<file path="config.mk">
export PLATFORM = ihp-sg13g2
export DESIGN_NAME = wb_port_arbiter_flat
export DESIGN_NICKNAME = d
export VERILOG_FILES = /design/src/rtl/wb_port_arbiter_pkg.sv /design/src/rtl/wb_port_arbiter_if.sv /design/src/rtl/wb_ll_fifo.sv /design/src/rtl/wb_port_arbiter.sv /design/src/flat_wrapper.sv
export SDC_FILE = /design/constraint.sdc
export NUM_CORES = 1
export LEC_CHECK = 0
export BUFFER_PORTS_ARGS = -buffer_cell sg13g2_buf_2
export CORE_AREA = 35 35 186 264
export DETAILED_ROUTE_END_ITERATION = 6
export DIE_AREA = 0 0 221 299
export GPL_ROUTABILITY_DRIVEN = 0
export PLACE_DENSITY = 0.87
export SLEW_MARGIN = 0
export SYNTH_ARGS = -nofsm -noshare
export SYNTH_HDL_FRONTEND = slang
export SYNTH_HIERARCHICAL = 1
export SYNTH_SLANG_ARGS = --single-unit
</file>
<file path="constraint.sdc">
create_clock -name clk -period 1.96 [get_ports clk]
set_clock_uncertainty 0.1 [all_clocks]
set_input_delay 0 -clock clk [delete_from_list [all_inputs] [get_ports clk]]
set_output_delay 0 -clock clk [all_outputs]
set_load 0.01 [all_outputs]
</file>
<file path="src/rtl/wb_port_arbiter_pkg.sv">
// Shared types for the register-file write-port arbiter.
package wb_pkg;

    // Default widths of the writeback path.
    localparam int WB_REG_ID_WIDTH = 5;
    localparam int WB_DATA_WIDTH   = 64;

    // Register 0 is hard-wired; writes to it are dropped.
    localparam int REG_ZERO = 0;

    // One pending register write: destination and value.
    typedef struct packed {
        logic [WB_REG_ID_WIDTH-1:0] dest;
        logic [WB_DATA_WIDTH-1:0]   data;
    } wb_req_t;

    // PASS: pipeline owns the port and the queue drains on idle cycles.
    // DRAIN: the pipeline is stalled and the queue empties one entry per cycle.
    typedef enum logic {
        PASS  = 1'b0,
        DRAIN = 1'b1
    } wb_arb_state_e;

endpackage

</file>
<file path="src/rtl/wb_port_arbiter_if.sv">
// Bundle of the WB-stage, long-latency and register-file signals around the arbiter.
interface wb_port_arbiter_if #(
    parameter int REG_ID_WIDTH = 5,
    parameter int DATA_WIDTH   = 64
);
    logic                    wb_valid_in;
    logic                    wb_reg_write_in;
    logic [REG_ID_WIDTH-1:0] wb_dest_in;
    logic [DATA_WIDTH-1:0]   wb_data_in;
    logic                    ll_valid_in;
    logic                    ll_ready_out;
    logic [REG_ID_WIDTH-1:0] ll_dest_in;
    logic [DATA_WIDTH-1:0]   ll_data_in;
    logic                    rf_we_out;
    logic [REG_ID_WIDTH-1:0] rf_waddr_out;
    logic [DATA_WIDTH-1:0]   rf_wdata_out;
    logic                    pipe_stall_out;

    // Pipeline / long-latency unit side.
    modport master (
        output wb_valid_in, wb_reg_write_in, wb_dest_in, wb_data_in,
        output ll_valid_in, ll_dest_in, ll_data_in,
        input  ll_ready_out, rf_we_out, rf_waddr_out, rf_wdata_out, pipe_stall_out
    );

    // Arbiter side.
    modport slave (
        input  wb_valid_in, wb_reg_write_in, wb_dest_in, wb_data_in,
        input  ll_valid_in, ll_dest_in, ll_data_in,
        output ll_ready_out, rf_we_out, rf_waddr_out, rf_wdata_out, pipe_stall_out
    );
endinterface

</file>
<file path="src/rtl/wb_ll_fifo.sv">
// Circular queue of long-latency results; any depth >= 1, pointers wrap modulo DEPTH.
module wb_ll_fifo
    import wb_pkg::*;
#(
    parameter int  DEPTH = 2,
    parameter type T     = wb_req_t,
    localparam int CW    = $clog2(DEPTH + 1),
    localparam int PW    = (DEPTH > 1) ? $clog2(DEPTH) : 1
) (
    input  logic          clk,
    input  logic          reset,
    input  logic          i_push,
    input  T              i_push_data,
    input  logic          i_pop,
    output T              o_head,
    output logic          o_full,
    output logic          o_empty,
    output logic [CW-1:0] o_count
);

    T              r_mem [DEPTH];
    logic [PW-1:0] r_wr_ptr;
    logic [PW-1:0] r_rd_ptr;
    logic [CW-1:0] r_count;

    // Explicit wrap so non-power-of-two depths index correctly.
    function automatic logic [PW-1:0] ptr_inc(input logic [PW-1:0] p);
        return (p == PW'(DEPTH - 1)) ? '0 : p + PW'(1);
    endfunction

    assign o_head  = r_mem[r_rd_ptr];
    assign o_full  = (r_count == CW'(DEPTH));
    assign o_empty = (r_count == '0);
    assign o_count = r_count;

    // Storage array: written on push, no reset needed.
    always_ff @(posedge clk) begin
        if (i_push) begin
            r_mem[r_wr_ptr] <= i_push_data;
        end
    end

    // Pointers and occupancy; a simultaneous push and pop leaves the count unchanged.
    always_ff @(posedge clk) begin
        if (reset) begin
            r_wr_ptr <= '0;
            r_rd_ptr <= '0;
            r_count  <= '0;
        end else begin
            if (i_push) begin
                r_wr_ptr <= ptr_inc(r_wr_ptr);
            end
            if (i_pop) begin
                r_rd_ptr <= ptr_inc(r_rd_ptr);
            end
            r_count <= r_count + CW'(i_push) - CW'(i_pop);
        end
    end

endmodule

</file>
<file path="src/rtl/wb_port_arbiter.sv">
// Shares the register-file write port between the WB stage and a long-latency unit.
module wb_port_arbiter
    import wb_pkg::*;
#(
    parameter int REG_ID_WIDTH = WB_REG_ID_WIDTH,
    parameter int DATA_WIDTH   = WB_DATA_WIDTH,
    parameter int FIFO_DEPTH   = 2,
    parameter int MAX_WAIT     = 8
) (
    input  logic             clk,
    input  logic             reset,
    wb_port_arbiter_if.slave bus
);

    localparam int CW = $clog2(FIFO_DEPTH + 1);
    localparam int AW = $clog2(MAX_WAIT + 1);

    typedef struct packed {
        logic [REG_ID_WIDTH-1:0] dest;
        logic [DATA_WIDTH-1:0]   data;
    } req_t;

    req_t              w_push_data;
    req_t              w_head;
    logic              w_wb_req;
    logic              w_ll_fire;
    logic              w_push;
    logic              w_pop;
    logic              w_grant_pipe;
    logic              w_full;
    logic              w_empty;
    logic [CW-1:0]     w_count;
    logic [CW-1:0]     w_count_next;
    logic [AW-1:0]     w_age_next;
    wb_arb_state_e     w_state_next;

    wb_arb_state_e           r_state;
    logic [AW-1:0]           r_age;
    logic                    r_rf_we;
    logic [REG_ID_WIDTH-1:0] r_rf_waddr;
    logic [DATA_WIDTH-1:0]   r_rf_wdata;
    logic                    r_stall;

    assign w_wb_req  = bus.wb_valid_in & bus.wb_reg_write_in
                     & (bus.wb_dest_in != REG_ID_WIDTH'(REG_ZERO));
    assign bus.ll_ready_out = !reset & !w_full;
    assign w_ll_fire   = bus.ll_valid_in & bus.ll_ready_out;
    // Results aimed at register 0 complete the handshake but are dropped.
    assign w_push      = w_ll_fire & (bus.ll_dest_in != REG_ID_WIDTH'(REG_ZERO));
    assign w_push_data = '{dest: bus.ll_dest_in, data: bus.ll_data_in};

    wb_ll_fifo #(
        .DEPTH (FIFO_DEPTH),
        .T     (req_t)
    ) u_fifo (
        .clk         (clk),
        .reset       (reset),
        .i_push      (w_push),
        .i_push_data (w_push_data),
        .i_pop       (w_pop),
        .o_head      (w_head),
        .o_full      (w_full),
        .o_empty     (w_empty),
        .o_count     (w_count)
    );

    // Grant selection, post-update occupancy, head age and next FSM state.
    always_comb begin
        w_grant_pipe = 1'b0;
        w_pop        = 1'b0;
        if (r_state == PASS) begin
            if (w_wb_req) begin
                w_grant_pipe = 1'b1;
            end else if (!w_empty) begin
                w_pop = 1'b1;
            end
        end else begin
            w_pop = !w_empty;
        end

        w_count_next = w_count + CW'(w_push) - CW'(w_pop);

        if (w_empty || w_pop) begin
            w_age_next = '0;
        end else if (r_age == AW'(MAX_WAIT)) begin
            w_age_next = r_age;
        end else begin
            w_age_next = r_age + AW'(1);
        end

        w_state_next = r_state;
        if (r_state == PASS) begin
            if ((w_count_next == CW'(FIFO_DEPTH)) ||
                ((w_age_next == AW'(MAX_WAIT)) && (w_count_next != '0))) begin
                w_state_next = DRAIN;
            end
        end else if (w_count_next == '0) begin
            w_state_next = PASS;
        end
    end

    // FSM with registered write-port and stall outputs.
    always_ff @(posedge clk) begin
        if (reset) begin
            r_state    <= PASS;
            r_age      <= '0;
            r_rf_we    <= 1'b0;
            r_rf_waddr <= '0;
            r_rf_wdata <= '0;
            r_stall    <= 1'b0;
        end else begin
            r_state <= w_state_next;
            r_age   <= w_age_next;
            r_stall <= (w_state_next == DRAIN);
            r_rf_we <= w_grant_pipe | w_pop;
            if (w_grant_pipe) begin
                r_rf_waddr <= bus.wb_dest_in;
                r_rf_wdata <= bus.wb_data_in;
            end else if (w_pop) begin
                r_rf_waddr <= w_head.dest;
                r_rf_wdata <= w_head.data;
            end
        end
    end

    assign bus.rf_we_out      = r_rf_we;
    assign bus.rf_waddr_out   = r_rf_waddr;
    assign bus.rf_wdata_out   = r_rf_wdata;
    assign bus.pipe_stall_out = r_stall;

endmodule

</file>
<file path="src/flat_wrapper.sv">
// flat-port wrapper written by rule: the top's interface ports become plain ports
module wb_port_arbiter_flat import wb_pkg::*;
#(
    parameter int REG_ID_WIDTH = WB_REG_ID_WIDTH,
    parameter int DATA_WIDTH   = WB_DATA_WIDTH,
    parameter int FIFO_DEPTH   = 2,
    parameter int MAX_WAIT     = 8
)
  (clk, reset, bus_wb_valid_in, bus_wb_reg_write_in, bus_wb_dest_in, bus_wb_data_in, bus_ll_valid_in, bus_ll_dest_in, bus_ll_data_in, bus_ll_ready_out, bus_rf_we_out, bus_rf_waddr_out, bus_rf_wdata_out, bus_pipe_stall_out);
  wb_port_arbiter_if #(.REG_ID_WIDTH(REG_ID_WIDTH), .DATA_WIDTH(DATA_WIDTH)) bus_i ();
  input  logic clk;
  input  logic reset;
  input wire logic [$bits(bus_i.wb_valid_in)-1:0] bus_wb_valid_in;
  input wire logic [$bits(bus_i.wb_reg_write_in)-1:0] bus_wb_reg_write_in;
  input wire logic [$bits(bus_i.wb_dest_in)-1:0] bus_wb_dest_in;
  input wire logic [$bits(bus_i.wb_data_in)-1:0] bus_wb_data_in;
  input wire logic [$bits(bus_i.ll_valid_in)-1:0] bus_ll_valid_in;
  input wire logic [$bits(bus_i.ll_dest_in)-1:0] bus_ll_dest_in;
  input wire logic [$bits(bus_i.ll_data_in)-1:0] bus_ll_data_in;
  output wire logic [$bits(bus_i.ll_ready_out)-1:0] bus_ll_ready_out;
  output wire logic [$bits(bus_i.rf_we_out)-1:0] bus_rf_we_out;
  output wire logic [$bits(bus_i.rf_waddr_out)-1:0] bus_rf_waddr_out;
  output wire logic [$bits(bus_i.rf_wdata_out)-1:0] bus_rf_wdata_out;
  output wire logic [$bits(bus_i.pipe_stall_out)-1:0] bus_pipe_stall_out;
  assign bus_i.wb_valid_in = bus_wb_valid_in;
  assign bus_i.wb_reg_write_in = bus_wb_reg_write_in;
  assign bus_i.wb_dest_in = bus_wb_dest_in;
  assign bus_i.wb_data_in = bus_wb_data_in;
  assign bus_i.ll_valid_in = bus_ll_valid_in;
  assign bus_i.ll_dest_in = bus_ll_dest_in;
  assign bus_i.ll_data_in = bus_ll_data_in;
  assign bus_ll_ready_out = bus_i.ll_ready_out;
  assign bus_rf_we_out = bus_i.rf_we_out;
  assign bus_rf_waddr_out = bus_i.rf_waddr_out;
  assign bus_rf_wdata_out = bus_i.rf_wdata_out;
  assign bus_pipe_stall_out = bus_i.pipe_stall_out;
  wb_port_arbiter #(.REG_ID_WIDTH(REG_ID_WIDTH), .DATA_WIDTH(DATA_WIDTH), .FIFO_DEPTH(FIFO_DEPTH), .MAX_WAIT(MAX_WAIT)) u_core (.clk(clk), .reset(reset), .bus(bus_i));
endmodule
</file>
==> impl_metrics.ini, run 1 <==
[outcome]
status = complete, no violations

[global_routing]
grt.overflow.total = 0
grt_first_pass_wirelength_um = 70400
grt_pass1_vias = 8936
antenna_found_initial = 0
grt_max_degree = 9
grt_use_total_pct = 9.44

[drt]
viasPerCell = 5.80
postRouteAntennaNets = 0
routedWlPerCell_um = 31.5
dr.pass1.iters = 4
drt-total-wl_um = 48600
drt_iter0_drc = 647
drc_errors = 0
vias = 8943

[layout]
antennaDiodeCount = 0
fin_cells = 1542
fill_cells = 1161
drive_above_1_share_pct = 18.3
final_nets = 1686
synthToLayoutAreaGrowth_pct = 38.7

[sta]
setup_viol = 0
finalHoldViolCount = 0
period_needed_ns = 1.80
relSlewSlack_pct = 88.8
drv_fanout = 0
max_freq_mhz = 555
worst_slew_pin_slew_ns = 0.281
slew_violations = 0
hold_slack_ns = 0.0688
finalCritPeriodShare_pct = 91.9
setup-tns-final_ns = 0
rsz0062_at_grt = false

[floorplanning]
initial_core_util_pct = 56.0
taps = 0
ios = 215
num_rows = 59
fp.dieW_um = 221
fp.dieH_um = 299
core_mm2 = 0.0336
die_area_mm2 = 0.0661

[place]
dp_hpwl_um = 32400
port-buffer-count = 214
dp_cells = 1361

[clocking]
path_clk_slew_ns = 0.03
clock_sinks = 218
h-tree-depth = 2
clk_latency_ns = 0.30
cts_tree = built
root_buffer = buf_8
cts_buffers = 33
max-clock-path-buffers = 3
postCtsSetupBuffers = 0

[setup_path]
worstReg2RegStart = u_core/bus.pipe_stall_out$_SDFF_PP0_
worstPathArrival_ns = 1.87
startpoint = bus_wb_valid_in
worst_setup_path_end_kind = flip-flop
worstPathRequired_ns = 2.03
crit_path_start_kind = input port
crit_fanout = 8
worstSetupPathType = input port to flip-flop

[logic_synthesis]
synth-main-ff-cell = dfrbpq_1
synth-seq-area-share_pct = 56.7
syn-instance-count = 897
synth.largest_area_cell = dfrbpq_1
yosysTopAreaCellShare_pct = 56.7
synth_area_per_cell_um2 = 21.0
synthTopCellsByArea = dfrbpq_1 (57%), mux2_1 (19%), a21oi_1 (6.5%)
ys_warn_count = 5
synthesis.area_mm2 = 0.0188
synthDistinctLibCells = 33
ys_ff_latch = 218

[pwr]
p_per_area_mw_per_mm2 = 682
ir_drop_v = 0.0114
leakage_nw = 723

[worst_hold_path]
hp-class = input port to flip-flop
hp-start = bus_ll_valid_in

[run]
max_cap_violations = 0
[cell usage after synthesis, types with 4 or more instances]
library cell  count
nor4_1            5
nor2b_1           4
xnor2_1           5
buf_4             8
and2_1           69
dfrbpq_1        218
mux2_1          201
nor2_1          145
nor3_1            5
a21oi_1         135
buf_1            23
buf_2            21
a22oi_1           6
mux2_2            9
nand2_1           4
buf_8            10
[kinds of logic after synthesis]
kind of cell	count (synthesis)	synth area share, %
xor+xnor	7	0.539
other cells	2	0.0771
simple gates	246	10.6
compound gates	146	7.17
buf+inv	68	4.58
mux	210	20.3
flops	218	56.7
[power by group]
| group | switching [mW] | total, mW | internal [mW] |
|---|---|---|---|
| Sequential | 0.707 | 9.27 | 8.56 |
| Clock | 1.26 | 3.59 | 2.32 |
| Combinational | 2.39 | 4.97 | 2.58 |
| Total | 4.36 | 17.8 | 13.5 |
[state kept, by name (all words and copies together), names as in the netlist, named ones only]
signal                     count
u_core/u_fifo/o_count          2
u_core/u_fifo/r_wr_ptr         1
u_core/bus.rf_wdata_out       64
u_core/bus.pipe_stall_out      1
u_core/u_fifo/r_mem          138
u_core/u_fifo/r_rd_ptr         1
u_core/bus.rf_we_out           1
u_core/r_age                   4
u_core/bus.rf_waddr_out        5
[worst max-delay path, cell delays in order]
cell and delay (ns):
dlygate4sd3_1 0.38, buf_2 0.11, nand2_1 0.05, dlygate4sd3_1 0.38, nor2_1 0.18, nand2_2 0.18
nor4_1 0.18, dlygate4sd3_1 0.42
[per-layer routing]
layer | global-route usage (%) | wire length [µm]
Metal4 | 0.755 | 3390
Metal3 | 12.5 | 18400
Metal2 | 25.9 | 26700
Metal5 | 0 | 21
[placed cells by master, fill, tap and decap left out, types with 4 or more instances in the layout]
master         instances
xnor2_1                5
buf_2                226
mux2_1               201
tiehi                218
buf_16                29
mux2_2                 9
buf_8                  6
buf_1                 82
buf_4                  4
dlygate4sd3_1        147
and2_1                69
a22oi_1                6
nand2_1                4
nor4_1                 5
nor2b_1                4
nor2_1               144
dfrbpq_1             218
a21oi_1              134
nor3_1                 5
[worst paths after layout]
check | to | slack [ns] | cells after the start
worst max register to register | u_core/bus.rf_wdata_out[27]$_SDFFE_PP0P_ | 0.16 | 8
worst max-delay path | u_core/r_age[2]$_SDFF_PP0_ | 0.16 | 8
worst min register to register | u_core/bus.rf_waddr_out[1]$_SDFFE_PP0P_ | 0.21 | 2
worst min-delay path | u_core/u_fifo/r_wr_ptr$_SDFFE_PP0P_ | 0.07 | 5
[per-stage QoR]
stage,setup slack (ns),power (mW),area [µm²],utilization [%]
finish,0.159,17.8,26100,77.7
floorplan,0.479,12.4,20400,-
global placement,0.306,13.5,22300,66.3
global route,0.0308,18.5,26100,77.7
CTS,0.0836,17.5,26100,77.7
detailed placement,0.257,13.7,22300,66.3
[area by class of cell]
| class | count | area, µm² | share of cell area, % |
|---|---|---|---|
| inverters | 3 | 18.1 | 0.0694 |
| tie cells | 218 | 1580 | 6.06 |
| multi-input cells | 609 | 7290 | 27.9 |
| flip-flops and latches | 218 | 10700 | 40.9 |
| repair buffers | 460 | 5130 | 19.6 |
| clock buffers | 34 | 1430 | 5.49 |
[repair_timing]
action,4_1_cts,5_1_grt
hold buffers,147,0
setup endpoints to repair,0,1
gates resized for setup,0,2
endpoints found under the hold margin,212,0
No activity file was read; power rests on OpenSTA's default activity.
==> inputs of run 2 (changes only) <==
- ABC_AREA: unset -> 1
- CORE_AREA: 35 35 186 264 -> 35 35 185 263
- DIE_AREA: 0 0 221 299 -> 0 0 220 298
- PLACE_DENSITY: 0.87 -> 0.86
==> run 2 against run 1 <==
- cell count is 6.7% higher
- clock power is 1% higher
- global-route usage is 0.43 points higher
- via count is 8.8% higher
- sequential power is 2% lower
- clock-buffer cell count stayed put
- routed wire length is 4.1% higher
- worst hold slack better by 0.042 ns
- die area is 0.79% lower
- power is 4.7% lower
- sequential cell count stayed put
- largest cell class unchanged
==> impl_metrics.ini, run 2 <==
[sta]
max_freq_mhz = 566
setup_viol = 0
drv_fanout = 0
period_needed_ns = 1.77
setup-tns-final_ns = 0
rsz0062_at_grt = false
worst_slew_pin_slew_ns = 0.300
finalCritPeriodShare_pct = 90.1
finalHoldViolCount = 0
slew_violations = 0
relSlewSlack_pct = 88.0
hold_slack_ns = 0.111

[pwr]
leakage_nw = 734
ir_drop_v = 0.00921
p_per_area_mw_per_mm2 = 671

[drt]
routedWlPerCell_um = 30.7
drt-total-wl_um = 50600
viasPerCell = 5.91
drc_errors = 0
postRouteAntennaNets = 0
dr.pass1.iters = 5
drt_iter0_drc = 855
vias = 9729

[clocking]
h-tree-depth = 2
clk_latency_ns = 0.30
path_clk_slew_ns = 0.03
cts_buffers = 33
root_buffer = buf_8
max-clock-path-buffers = 3
cts_resized = 0
cts_tree = built
clock_sinks = 218

[layout]
fin_util_pct = 75.8
final_cell_mix = buf_2 (224), nand2_1 (219), dfrbpq_1 (218), tiehi (218), dlygate4sd3_1 (143)
antennaDiodeCount = 0
fin_area_mm2 = 0.0253
final_nets = 1789
fill_cells = 1239
fin_cells = 1645
drive_above_1_share_pct = 16.5
multi_input_area_mm2 = 0.00598
seq_area_mm2 = 0.0107
largest_register_ffs = 138
final_common_cell = buf_2
synthToLayoutAreaGrowth_pct = 38.6
top_register = u_core/u_fifo/r_mem

[floorplanning]
ios = 215
num_rows = 59
die_area_mm2 = 0.0656
core_mm2 = 0.0334
initial_core_util_pct = 54.7
fp.dieH_um = 298
fp.dieW_um = 220
taps = 0

[setup_path]
cpLargestDelayFamily = buffers and inverters
worstPathRequired_ns = 1.99
crit_chain = dlygate4sd3_1, buf_2, nor2_1, nand3_1, nand2_2, inv_2, nor2_2, buf_4, buf_1, nand2_1, a21oi_1
slowest_stage = dlygate4sd3_1
slowest_delay_ns = 0.38
worstPathArrival_ns = 1.79
worstSetupPathType = input port to flip-flop
crit_path_start_kind = input port
crit_fanout = 8
worst_setup_path_end_kind = flip-flop
cp_num_buf_inv = 5

[logic_synthesis]
synth.largest_area_cell = dfrbpq_1
synthDistinctLibCells = 24
synth.most_common_cell = nand2_1
syn-instance-count = 990
synth-seq-area-share_pct = 58.5
synthesis.area_mm2 = 0.0183
ys_warn_count = 5
yosysTopAreaCellShare_pct = 58.5
ys_top_cells_by_count = nand2_1 (219), dfrbpq_1 (218), o21ai_1 (141)
synth_area_per_cell_um2 = 18.5
synth-main-ff-cell = dfrbpq_1
synthTopCellsByArea = dfrbpq_1 (58%), nand2_1 (8.7%), o21ai_1 (7.0%)
ys_ff_latch = 218

[global_routing]
metal4_usage_pct = 0.978
top_usage_layer = Metal2
grt_use_total_pct = 9.87
grt.overflow.total = 0
metal3_usage_pct = 12.5
grt_max_degree = 9
grt_util_metal2_pct = 27.6
grt_first_pass_wirelength_um = 73400
antenna_found_initial = 0
grt_pass1_vias = 9420

[run]
max_cap_violations = 0

[place]
port-buffer-count = 214
place_area_mm2 = 0.0216
dp_cells = 1468
dp_hpwl_um = 32900

[outcome]
status = complete, no violations

[worst_hold_path]
hp-class = input port to flip-flop
## run 2: cell types whose count changed in the layout (fill, tap and decap cells not counted), moves of 63 or more
cell | before | now
inv_1 | 2 | 80
mux2_1 | 201 | 69
a22oi_1 | 6 | 69
o21ai_1 | 1 | 141
and2_1 | 69 | 0
nor2_1 | 144 | 15
nand2_1 | 4 | 219
## run 2: cell type report
| class | count | area share [%] |
|---|---|---|
| Sequential cell | 218 | 42.2 |
| Inverter | 82 | 1.78 |
| Clock buffer | 34 | 5.66 |
| Tie cell | 218 | 6.25 |
| Timing Repair Buffer | 474 | 20.5 |
| Multi-Input combinational cell | 619 | 23.6 |
## run 2: logic make-up (layout without fill, tap and decap cells)
| family | count (synthesis) | after routing | synth area share (%) |
|---|---|---|---|
| other | 2 | 218 | 0.0795 |
| muxes | 69 | 69 | 6.86 |
| AOI/OAI and AO/OA | 285 | 285 | 14.8 |
| DFF | 218 | 218 | 58.5 |
| buffers and inverters | 151 | 590 | 8.72 |
| xor gates and xnor gates | 4 | 4 | 0.318 |
| and+or+nand+nor | 261 | 261 | 10.7 |
## run 2: worst reg2reg max path: cells and delay by family (launching register included)
family                 cells  stage delay [ns]
and+or+nand+nor            2             0.26
DFF                        1             0.19
buffers and inverters      4             0.74
AOI/OAI and AO/OA          2             0.32
## run 2: final timing paths
check	from	end	slack (ns)	depth (start not counted)
max	bus_wb_dest_in[0]	u_core/bus.rf_wdata_out[44]$_SDFFE_PP0P_	0.19	11
min reg2reg	u_core/u_fifo/r_mem[1][6]$_DFFE_PP_	u_core/u_fifo/r_mem[1][6]$_DFFE_PP_	0.19	2
min	bus_wb_reg_write_in	u_core/r_age[3]$_SDFF_PP0_	0.11	7
max reg2reg	u_core/bus.pipe_stall_out$_SDFF_PP0_	u_core/bus.rf_wdata_out[44]$_SDFFE_PP0P_	0.20	8
## run 2: timing repair
action,CTS,global route
setup buffers,0,0
hold endpoints to repair,207,0
hold buffers,143,0
## run 2: where the power goes
| group | internal (mW) | total (mW) | switching, mW |
|---|---|---|---|
| sequential | 8.46 | 9.13 | 0.673 |
| combinational | 1.93 | 4.22 | 2.29 |
| clock | 2.33 | 3.63 | 1.31 |
| total | 12.7 | 17.0 | 4.28 |
## run 2: stage by stage
stage	worst slack, ns	power [mW]
final	0.194	17.0
after global routing	0.0866	17.7
after CTS	0.219	16.7
after detailed placement	0.358	12.9
after global placement	0.465	12.7
after floorplan	0.581	11.7
## run 2: layer usage
| layer | routed length (µm) | vias to the layer above |
|---|---|---|
| Metal1 | - | 4598 |
| Metal2 | 27500 | 4604 |
| Metal3 | 18600 | 527 |
| Metal4 | 4460 | 0 |
| Metal5 | 0 | - |
==> inputs of run 3 (changes only) <==
- BUFFER_PORTS_ARGS: -buffer_cell sg13g2_buf_2 -> -buffer_cell sg13g2_buf_4
==> run 3 against run 2 <==
- fmax fell by 2.6%
- critical path depth fell by 1
- global-route usage barely moved
- first-iteration DRC count fell by 5.3%
- die area did not move
- sequential share of layout area fell by 1.8 points
- largest cell class unchanged
- largest power group unchanged
==> impl_metrics.ini, run 3 (synthesized netlist as in run 2, its figures left out) <==
[layout]
final_nets = 1788
synthToLayoutAreaGrowth_pct = 44.9
top_register = u_core/u_fifo/r_mem
fin_util_pct = 79.3
largest_register_ffs = 138
final_cell_mix = nand2_1 (219), dfrbpq_1 (218), tiehi (218), buf_4 (216), dlygate4sd3_1 (143)
final_common_cell = nand2_1
fin_cells = 1644
drive_above_1_share_pct = 16.4
antennaDiodeCount = 0

[setup_path]
worst_setup_path_end_kind = flip-flop
slowest_delay_ns = 0.38
slowest_stage = dlygate4sd3_1
r2r_cells = 10
worstPathRequired_ns = 2.03
worstPathArrival_ns = 1.89
crit_fanout = 8
crit_path_frequent_cell = buf_1
crit_path_start_kind = flip-flop
worstSetupPathType = flip-flop to flip-flop
crit_chain = buf_1, nor2_1, inv_1, nand2_2, inv_2, buf_2, buf_1, a22oi_1, a21oi_1, dlygate4sd3_1

[global_routing]
antenna_found_initial = 0
grt_use_total_pct = 9.82
grt_pass1_vias = 9429
grt_first_pass_wirelength_um = 73400
grt.overflow.total = 0
grt_max_degree = 9

[sta]
period_needed_ns = 1.81
rsz0062_at_grt = false
setup-tns-final_ns = 0
hold_slack_ns = 0.0921
worst_slew_pin_slew_ns = 0.282
setup_viol = 0
slew_violations = 0
drv_fanout = 0
relSlewSlack_pct = 88.7
max_freq_mhz = 551
finalCritPeriodShare_pct = 92.5
finalHoldViolCount = 0

[drt]
viasPerCell = 5.82
vias = 9561
postRouteAntennaNets = 0
routedWlPerCell_um = 30.5
dr.pass1.iters = 4
drt_iter0_drc = 810
drc_errors = 0
drt-total-wl_um = 50200

[place]
dp_cells = 1467
dp_hpwl_um = 34100
port-buffer-count = 214

[outcome]
status = complete, no violations

[clocking]
path_clk_slew_ns = 0.03
postCtsSetupBuffers = 0
root_buffer = buf_8
clock_sinks = 218
clk_latency_ns = 0.29
cts_tree = built
max-clock-path-buffers = 3
cts_buffers = 33
h-tree-depth = 2

[pwr]
power_frac_seq_pct = 53.0
switching_share_pct = 24.8
finalPower_mw = 17.2
p_clk_share_pct = 20.9
p_int_mw = 13.0
leakage_nw = 694
ir_drop_v = 0.0645
p_sw_mw = 4.27
pwr-share-comb_pct = 26.0
p_per_area_mw_per_mm2 = 651

[floorplanning]
fp.dieW_um = 220
die_area_mm2 = 0.0656
taps = 0
num_rows = 59
ios = 215
initial_core_util_pct = 54.7
fp.dieH_um = 298
core_mm2 = 0.0334

[run]
max_cap_violations = 0

[worst_hold_path]
hp-class = input port to flip-flop
min_delay_path_depth = 7
==> run 3: cell count changes in the layout (fill, tap and decap cells not counted), sizes merged <==
cell and change:
buf -1
==> run 3: path summary, 6_finish.rpt <==
check	from	to	slack, ns
hold reg to reg	u_core/u_fifo/r_mem[1][35]$_DFFE_PP_	u_core/u_fifo/r_mem[1][35]$_DFFE_PP_	0.19
setup reg to reg	u_core/u_fifo/o_count[0]$_SDFF_PP0_	u_core/bus.rf_wdata_out[29]$_SDFFE_PP0P_	0.15
hold / removal	bus_wb_valid_in	u_core/r_age[2]$_SDFF_PP0_	0.09
setup / recovery	u_core/u_fifo/o_count[0]$_SDFF_PP0_	u_core/bus.rf_wdata_out[29]$_SDFFE_PP0P_	0.15
==> run 3: timing repair <==
action | in CTS | in global routing
hold buffers | 143 | 0
hold endpoints to repair | 214 | 0
resized for setup | 0 | 0
==> run 3: area by class of cell <==
class                           instances  area (µm²)
Clock buffer                           34        1430
Timing Repair Buffer                  473        6350
Tie cell                              218        1580
Multi-Input combinational cell        619        5980
Sequential cell                       218       10700
Fill cell                            1172        6930
Inverter                               82         450
==> run 3: worst max-delay path: cells and delay by family (launching register included) <==
| kind | cells | cell delay (ns) |
|---|---|---|
| flops | 1 | 0.18 |
| buf+inv | 6 | 1.08 |
| compound gates | 2 | 0.17 |
| simple gates | 2 | 0.19 |
==> run 3: through the flow <==
stage | setup WS, ns | area (µm²)
after floorplan | 0.581 | 19800
after global placement | 0.511 | 22700
after detailed placement | 0.430 | 22700
final | 0.146 | 26500
after CTS | 0.171 | 26500
after global routing | 0.0161 | 26500
==> run 3: metal layers <==
metal / wire length, µm / vias to the layer above / share of wire, % / GRT usage, %
Metal1: - / 4607 / - / -
Metal2: 28100 / 4488 / 56 / 27.7
Metal3: 18400 / 462 / 37 / 12.5
Metal4: 3680 / 4 / 7.3 / 0.645
Metal5: 7 / - / 0.014 / 0
==> run 3: power groups by stage <==
stage          sequential [mW]  combinational [mW]  clock (mW)
6_report                  9.14                4.48        3.60
5_1_grt                   9.25                4.89        3.75
4_1_cts                   9.10                4.33        3.60
3_5_place_dp              9.13                4.06           0
3_3_place_gp              9.05                3.92           0
2_1_floorplan             9.01                2.68           0
